**src/rtl/rs_issue_sched.sv**
```systemverilog
// rs_issue_sched: 8-entry reservation station with tag wakeup, oldest-ready select and registered issue.
// Build option: define ISSUE_SCHED_OLDEST_EN for age-key select; otherwise the lowest-index READY entry issues.
module rs_issue_sched #(
  parameter int RRF_SEL = 6,
  parameter int ENTLEN  = 3
) (
  input  logic               clk,
  input  logic               reset_x,
  input  logic               flush,
  input  logic               rrf_wrap,
  input  logic               dp_req0,
  input  logic               dp_req1,
  input  logic [RRF_SEL-1:0] dp_tag0,
  input  logic [RRF_SEL-1:0] dp_tag1,
  input  logic [RRF_SEL-1:0] dp_s1tag0,
  input  logic [RRF_SEL-1:0] dp_s1tag1,
  input  logic [RRF_SEL-1:0] dp_s2tag0,
  input  logic [RRF_SEL-1:0] dp_s2tag1,
  input  logic               dp_s1rdy0,
  input  logic               dp_s1rdy1,
  input  logic               dp_s2rdy0,
  input  logic               dp_s2rdy1,
  output logic               alloc_ok,
  input  logic               wk_en0,
  input  logic               wk_en1,
  input  logic [RRF_SEL-1:0] wk_tag0,
  input  logic [RRF_SEL-1:0] wk_tag1,
  output logic               issue_valid,
  output logic [ENTLEN-1:0]  issue_ent,
  output logic [RRF_SEL-1:0] issue_tag,
  input  logic               issue_ack,
  output logic [3:0]         busy_cnt
);
  localparam int NENT   = 8;
  localparam int VALLEN = RRF_SEL + 2;

  typedef enum logic [1:0] {ST_FREE, ST_WAIT, ST_READY, ST_ISSUED} ent_state_e;

  ent_state_e         state_q [NENT];
  ent_state_e         state_d [NENT];
  logic [RRF_SEL-1:0] tag_q   [NENT];
  logic [RRF_SEL-1:0] tag_d   [NENT];
  logic [RRF_SEL-1:0] s1tag_q [NENT];
  logic [RRF_SEL-1:0] s1tag_d [NENT];
  logic [RRF_SEL-1:0] s2tag_q [NENT];
  logic [RRF_SEL-1:0] s2tag_d [NENT];
  logic               s1rdy_q [NENT];
  logic               s1rdy_d [NENT];
  logic               s2rdy_q [NENT];
  logic               s2rdy_d [NENT];
`ifdef ISSUE_SCHED_OLDEST_EN
  logic               sortbit_q [NENT];
  logic               sortbit_d [NENT];
`else
  logic               unused_rrf_wrap;
  assign unused_rrf_wrap = rrf_wrap;
`endif

  logic               issue_valid_q, issue_valid_d;
  logic [ENTLEN-1:0]  issue_ent_q, issue_ent_d;
  logic [RRF_SEL-1:0] issue_tag_q, issue_tag_d;

  function automatic logic wake_hit(input logic [RRF_SEL-1:0] t,
                                    input logic en0, input logic [RRF_SEL-1:0] t0,
                                    input logic en1, input logic [RRF_SEL-1:0] t1);
    return (en0 && (t0 == t)) || (en1 && (t1 == t));
  endfunction

  // Occupancy and free-entry search use registered state only, so a freed entry waits a cycle.
  logic [3:0]        busy;
  logic              found0, found1;
  logic [ENTLEN-1:0] free0_idx, free1_idx;

  always_comb begin
    busy      = '0;
    found0    = 1'b0;
    found1    = 1'b0;
    free0_idx = '0;
    free1_idx = '0;
    for (int i = 0; i < NENT; i++) begin
      if (state_q[i] != ST_FREE) begin
        busy = busy + 4'd1;
      end else if (!found0) begin
        found0    = 1'b1;
        free0_idx = ENTLEN'(i);
      end else if (!found1) begin
        found1    = 1'b1;
        free1_idx = ENTLEN'(i);
      end
    end
  end

  assign busy_cnt = busy;
  assign alloc_ok = (busy <= 4'(NENT - 2));

  // Comparator tree: leaves hold per-entry keys, ties resolve toward the lower index.
  logic [VALLEN-1:0] key_l0 [8];
  logic [ENTLEN-1:0] idx_l0 [8];
  logic [VALLEN-1:0] key_l1 [4];
  logic [ENTLEN-1:0] idx_l1 [4];
  logic [VALLEN-1:0] key_l2 [2];
  logic [ENTLEN-1:0] idx_l2 [2];
  logic [VALLEN-1:0] win_key;
  logic [ENTLEN-1:0] win_idx;
  logic              win_valid;

  genvar gi;
  for (gi = 0; gi < NENT; gi++) begin : g_leaf
    logic cand;
    assign cand = (state_q[gi] == ST_READY);
`ifdef ISSUE_SCHED_OLDEST_EN
    assign key_l0[gi] = cand ? {1'b0, sortbit_q[gi], tag_q[gi]} : '1;
`else
    assign key_l0[gi] = cand ? '0 : '1;
`endif
    assign idx_l0[gi] = ENTLEN'(gi);
  end

  for (gi = 0; gi < 4; gi++) begin : g_l1
    logic take_left;
    assign take_left  = key_l0[2*gi] <= key_l0[2*gi+1];
    assign key_l1[gi] = take_left ? key_l0[2*gi] : key_l0[2*gi+1];
    assign idx_l1[gi] = take_left ? idx_l0[2*gi] : idx_l0[2*gi+1];
  end

  for (gi = 0; gi < 2; gi++) begin : g_l2
    logic take_left;
    assign take_left  = key_l1[2*gi] <= key_l1[2*gi+1];
    assign key_l2[gi] = take_left ? key_l1[2*gi] : key_l1[2*gi+1];
    assign idx_l2[gi] = take_left ? idx_l1[2*gi] : idx_l1[2*gi+1];
  end

  assign win_key   = (key_l2[0] <= key_l2[1]) ? key_l2[0] : key_l2[1];
  assign win_idx   = (key_l2[0] <= key_l2[1]) ? idx_l2[0] : idx_l2[1];
  assign win_valid = ~win_key[VALLEN-1];

  logic              ack_fire, load;
  logic [ENTLEN-1:0] d0_idx, d1_idx;
  logic              d0_s1rdy, d0_s2rdy, d1_s1rdy, d1_s2rdy;

  assign ack_fire = issue_valid_q && issue_ack;
  assign load     = win_valid && (!issue_valid_q || issue_ack);
  assign d0_idx   = free0_idx;
  assign d1_idx   = dp_req0 ? free1_idx : free0_idx;
  assign d0_s1rdy = dp_s1rdy0 | wake_hit(dp_s1tag0, wk_en0, wk_tag0, wk_en1, wk_tag1);
  assign d0_s2rdy = dp_s2rdy0 | wake_hit(dp_s2tag0, wk_en0, wk_tag0, wk_en1, wk_tag1);
  assign d1_s1rdy = dp_s1rdy1 | wake_hit(dp_s1tag1, wk_en0, wk_tag0, wk_en1, wk_tag1);
  assign d1_s2rdy = dp_s2rdy1 | wake_hit(dp_s2tag1, wk_en0, wk_tag0, wk_en1, wk_tag1);

  always_comb begin
    for (int i = 0; i < NENT; i++) begin
      state_d[i] = state_q[i];
      tag_d[i]   = tag_q[i];
      s1tag_d[i] = s1tag_q[i];
      s2tag_d[i] = s2tag_q[i];
      s1rdy_d[i] = s1rdy_q[i];
      s2rdy_d[i] = s2rdy_q[i];
`ifdef ISSUE_SCHED_OLDEST_EN
      sortbit_d[i] = sortbit_q[i];
`endif
    end
    issue_valid_d = issue_valid_q;
    issue_ent_d   = issue_ent_q;
    issue_tag_d   = issue_tag_q;

    for (int i = 0; i < NENT; i++) begin
      if (state_q[i] == ST_WAIT) begin
        s1rdy_d[i] = s1rdy_q[i] | wake_hit(s1tag_q[i], wk_en0, wk_tag0, wk_en1, wk_tag1);
        s2rdy_d[i] = s2rdy_q[i] | wake_hit(s2tag_q[i], wk_en0, wk_tag0, wk_en1, wk_tag1);
        if (s1rdy_d[i] && s2rdy_d[i]) state_d[i] = ST_READY;
      end
`ifdef ISSUE_SCHED_OLDEST_EN
      if (rrf_wrap && (state_q[i] != ST_FREE)) sortbit_d[i] = 1'b0;
`endif
    end

    if (ack_fire) state_d[issue_ent_q] = ST_FREE;

    if (load) begin
      state_d[win_idx] = ST_ISSUED;
      issue_valid_d    = 1'b1;
      issue_ent_d      = win_idx;
      issue_tag_d      = tag_q[win_idx];
    end else if (ack_fire) begin
      issue_valid_d = 1'b0;
    end

    // Dispatch targets entries that were FREE before this edge, never the ones above.
    if (alloc_ok && dp_req0) begin
      state_d[d0_idx] = (d0_s1rdy && d0_s2rdy) ? ST_READY : ST_WAIT;
      tag_d[d0_idx]   = dp_tag0;
      s1tag_d[d0_idx] = dp_s1tag0;
      s2tag_d[d0_idx] = dp_s2tag0;
      s1rdy_d[d0_idx] = d0_s1rdy;
      s2rdy_d[d0_idx] = d0_s2rdy;
`ifdef ISSUE_SCHED_OLDEST_EN
      sortbit_d[d0_idx] = 1'b1;
`endif
    end
    if (alloc_ok && dp_req1) begin
      state_d[d1_idx] = (d1_s1rdy && d1_s2rdy) ? ST_READY : ST_WAIT;
      tag_d[d1_idx]   = dp_tag1;
      s1tag_d[d1_idx] = dp_s1tag1;
      s2tag_d[d1_idx] = dp_s2tag1;
      s1rdy_d[d1_idx] = d1_s1rdy;
      s2rdy_d[d1_idx] = d1_s2rdy;
`ifdef ISSUE_SCHED_OLDEST_EN
      sortbit_d[d1_idx] = 1'b1;
`endif
    end

    if (flush) begin
      for (int i = 0; i < NENT; i++) begin
        state_d[i] = ST_FREE;
`ifdef ISSUE_SCHED_OLDEST_EN
        sortbit_d[i] = 1'b0;
`endif
      end
      issue_valid_d = 1'b0;
    end
  end

  always_ff @(posedge clk or negedge reset_x) begin
    if (!reset_x) begin
      for (int i = 0; i < NENT; i++) begin
        state_q[i] <= ST_FREE;
        tag_q[i]   <= '0;
        s1tag_q[i] <= '0;
        s2tag_q[i] <= '0;
        s1rdy_q[i] <= 1'b0;
        s2rdy_q[i] <= 1'b0;
`ifdef ISSUE_SCHED_OLDEST_EN
        sortbit_q[i] <= 1'b0;
`endif
      end
      issue_valid_q <= 1'b0;
      issue_ent_q   <= '0;
      issue_tag_q   <= '0;
    end else begin
      for (int i = 0; i < NENT; i++) begin
        state_q[i] <= state_d[i];
        tag_q[i]   <= tag_d[i];
        s1tag_q[i] <= s1tag_d[i];
        s2tag_q[i] <= s2tag_d[i];
        s1rdy_q[i] <= s1rdy_d[i];
        s2rdy_q[i] <= s2rdy_d[i];
`ifdef ISSUE_SCHED_OLDEST_EN
        sortbit_q[i] <= sortbit_d[i];
`endif
      end
      issue_valid_q <= issue_valid_d;
      issue_ent_q   <= issue_ent_d;
      issue_tag_q   <= issue_tag_d;
    end
  end

  assign issue_valid = issue_valid_q;
  assign issue_ent   = issue_ent_q;
  assign issue_tag   = issue_tag_q;

endmodule

```
**config.mk**
```make
export PLATFORM = asap7
export DESIGN_NAME = rs_issue_sched
export DESIGN_NICKNAME = d
export VERILOG_FILES = /design/src/rtl/rs_issue_sched.sv
export SDC_FILE = /design/constraint.sdc
export NUM_CORES = 1
export LEC_CHECK = 0
export BUFFER_PORTS_ARGS = -buffer_cell BUFx2_ASAP7_75t_R
export CORE_ASPECT_RATIO = 1.1
export CORE_MARGIN = 2.5
export CORE_UTILIZATION = 30
export CORNER = BC
export CTS_CLUSTER_SIZE = 8
export DETAILED_ROUTE_END_ITERATION = 10
export PLACE_DENSITY_LB_ADDON = 0.08
export SYNTH_ARGS = -nofsm -noshare
export SYNTH_HDL_FRONTEND = slang
export SYNTH_SLANG_ARGS = --single-unit
```
**constraint.sdc**
```tcl
# times in ps, capacitances in fF
create_clock -name clk -period 466 [get_ports clk]
set_input_delay 23.3 -clock clk [delete_from_list [all_inputs] [get_ports clk]]
set_output_delay 23.3 -clock clk [all_outputs]
set_load 2 [all_outputs]
```
==> results.md <==
- Share of cells above drive strength 1: 35.5%
- Ys async rst share: 100%
- Detailed Routing Iterations Pass 1: 6
- Cell Int Power: 2.96 mW
- P&R area growth vs syn: 13.2%
- Pwr Total: 4.82 mW
- Most frequent cells in the layout: 186 x DFFASRHQNx1, 186 x TIEHIx1, 181 x INVx1, 163 x XOR2x2, 146 x BUFx2
- Max-slew violations: 0
- WP data required: ~440 ps
- Hold path depth: 4
- P per Cell Area: 19100 nW/µm²
- Total wire length after detailed routing: slightly below 8 mm
- Htree depth: 4
- Max Used Layer: M5
- Final setup fails: 0
- DRC viols: 0
- RSZ-0062 raised after global routing: true
- DR iter-0 viols: between 400 and 500
- Synthesized cell area: 223 µm²
- Crit path launch type: register
- Tmin final: approximately 460 ps
- GRT Util Overall: 8.70%
- Worst r2r path cells: 14
- Cell row count: between 100 and 150
- Hold violation count in the final report: 0
- WL M4: 471 µm
- Combinational share of power: between 50% and 60%
- Worst IR Drop VDD: between 0.009 and 0.01 V
- Synthesis Warnings: 1
- Avg Inst Size Synth: 0.137 µm²
- CP endpoint kind: output pin
- CTS tree: built
- Num ports: 76
- Post-Synthesis Cells: 1627
- CTS max path bufs: 2
- Switching pwr: 1.86 mW
- First-pass GRT wire length: 10.7 mm
- Critical path type: register to output pin
- Post-Route Skew: 8.01 ps
- Distinct cells, synth: a little under 50
- Routed Antenna Nets: 0
- DR WL M3: 3.88 mm
- Flip-flop and latch area: 70.5 µm²
- Placed inst area: roughly 240 µm²
- Post-synthesis sequential area ratio: roughly a third
- DP HPWL: around 5.2 mm
- Later-pin clock latency in the skew report: 67 ps
- FMAX: roughly 2200 MHz
- Die area: ~1000 µm²
- Routed vias: 17.8k
- Nets@finish: just under 2k
- Largest net degree at the start of global routing: 54
- Initial Util: between 30% and 40%
- Max-capacitance violation count: 0
- Design Area, Final: 252 µm²
- Part of the power in registers: about a quarter
- Hold Path Class: input port to register
- Die span in x: 31.0 µm
- Worst Hold Margin: 4.69 ps
- Vias in the first global route: 15.5k
- Clk sink count: 186
- Leakage: 144 nW
- I/O Buffers: 74
- Sw Share: 38.6%
- Non-Filler Instances: 2178
- FILL cells: about 3.6k
- GP Congestion: 0.564
- Wl on M2: ~3.1 mm
- Clock Root Buffer: BUFx8
- Worst slew pin tran: between 150 and 200 ps
- Gr ovfl total: 0
- Status: finished, final reports clean
- Max_slew headroom: 49.7%
- Synth Register Bits: 186
- Routed wire per std cell: approximately 3.5 µm
- Synth Flop Type: DFFASRHQNx1
- Cells after DPL: 2062
- Worst Path Arrival: 436 ps
- Clk pin slew, worst setup/hold paths: 13 ps
- Die H: 33.6 µm
- Peak fanout along the critical path: 16
- Part of the power in the clock network: between 10 and 15%
- Final period util: 98.6%
- CTS Buf Count: 17
- Total core area: 735 µm²
- N_diodes: 0
- Multi-input gate area: 134 µm²
- DR vias/cell: 8.19
-- path summary, 6_finish.rpt --
check / start / slack [ps] / end
worst max register to register: state_q[13] / 17 / s2tag_q[7]
min in group asynchronous: reset_x / 11 / tag_q[38]
max in group asynchronous: reset_x / 339 / s2rdy_q[6]
worst min-delay path: dp_tag0[1] / 5 / tag_q[37]
worst max-delay path: state_q[13] / 7 / alloc_ok
worst min register to register: s1rdy_q[3] / 46 / s1rdy_q[3]
-- critical path, stage by stage, from the launching register on --
cell         delay [ps]
DFFASRHQNx1          43
AND2x2               23
XNOR2x1              19
XNOR2x2              34
FAx1                 41
BUFx3                19
FAx1                 17
XNOR2x2              26
XNOR2x2              29
NAND2x1              12
AO31x2               27
BUFx6f               21
AND2x6               25
BUFx2                20
-- kinds of logic after synthesis --
family	count (synthesis)	share of synthesized area (%)
AOI/OAI and AO/OA	494	26.0
and+or+nand+nor	370	16.0
buffers and inverters	324	8.32
xor gates and xnor gates	244	17.6
DFF	186	31.6
adders and majority gates	8	0.536
other	1	0.0196
-- cell type report --
type / count / area share (%)
Multi-Input combinational cell: 1116 / 53.1
Clock inverter: 12 / 0.508
Inverter: 185 / 3.23
Tap cell: 263 / 3.04
Tie cell: 186 / 3.22
Timing Repair Buffer: 210 / 6.67
Clock buffer: 20 / 2.31
Sequential cell: 186 / 27.9
-- what timing repair did --
| action | CTS | global route |
|---|---|---|
| resized for setup | 1 | 1 |
| endpoints found under the setup margin | 23 | 19 |
| setup buffers | 4 | 7 |
| hold buffers | 72 | 1 |
| hold endpoints to repair | 200 | 1 |
| pin swaps | 2 | 3 |
-- layer usage --
metal	track usage, %	vias up
M3	18.4	898
M1	-	6119
M2	19.8	10711
M7	0	-
M4	1.84	114
M5	1.96	0
M6	0	0
-- through the flow --
stage,setup slack [ps],setup TNS (ps),utilization [%]
final,6.57,0,34.3
after CTS,0.0609,0,34.2
after detailed placement,-6.88,-92.9,32.5
after global placement,1.37,0,32.5
after floorplan,7.14,0,-
after global routing,-12.3,-12.3,34.3
-- Yosys cell counts, types with 4 or more instances --
cell,n,area (µm²)
DFFASRHQNx1,186,70.5
INVx1,181,7.92
XOR2x2,163,26.1
AO21x1,141,12.3
BUFx2,122,8.89
AND4x1,91,9.29
AOI21x1,86,10.0
XNOR2x2,80,12.8
NAND2x1,71,6.21
OA211x2,63,7.35
AO32x1,59,6.88
AOI211x1,43,7.52
AND2x2,42,3.67
AND3x1,41,3.59
OA21x2,41,4.18
OR3x1,35,3.06
NOR2x1,26,2.27
AND5x1,22,2.57
BUFx3,16,1.40
AO221x1,13,1.90
OR4x1,13,1.33
OR2x2,11,0.962
AOI22x1,7,1.02
NAND3x1,7,1.12
AO222x2,6,1.05
MAJx2,6,0.787
AO22x1,5,0.656
AOI221x1,5,1.02
OAI21x1,5,0.583
INVx2,4,0.233
NOR3x1,4,0.642
-- sequential cells by signal, indices dropped and copies added, names as in the netlist --
signal       flops
tag_q           48
s2tag_q         48
issue_ent        3
s2rdy_q          8
s1rdy_q          8
issue_valid      1
s1tag_q         48
state_q         16
issue_tag        6
-- power groups by stage --
stage	logic, mW	clock network [mW]	registers [mW]
final	2.88	0.659	1.28
after CTS	2.88	0.670	1.28
after global routing	3.00	0.688	1.30
after floorplan	2.28	0	1.25
after global placement	2.78	0	1.30
after detailed placement	2.79	0	1.29
(Power assumes the default switching activity.)
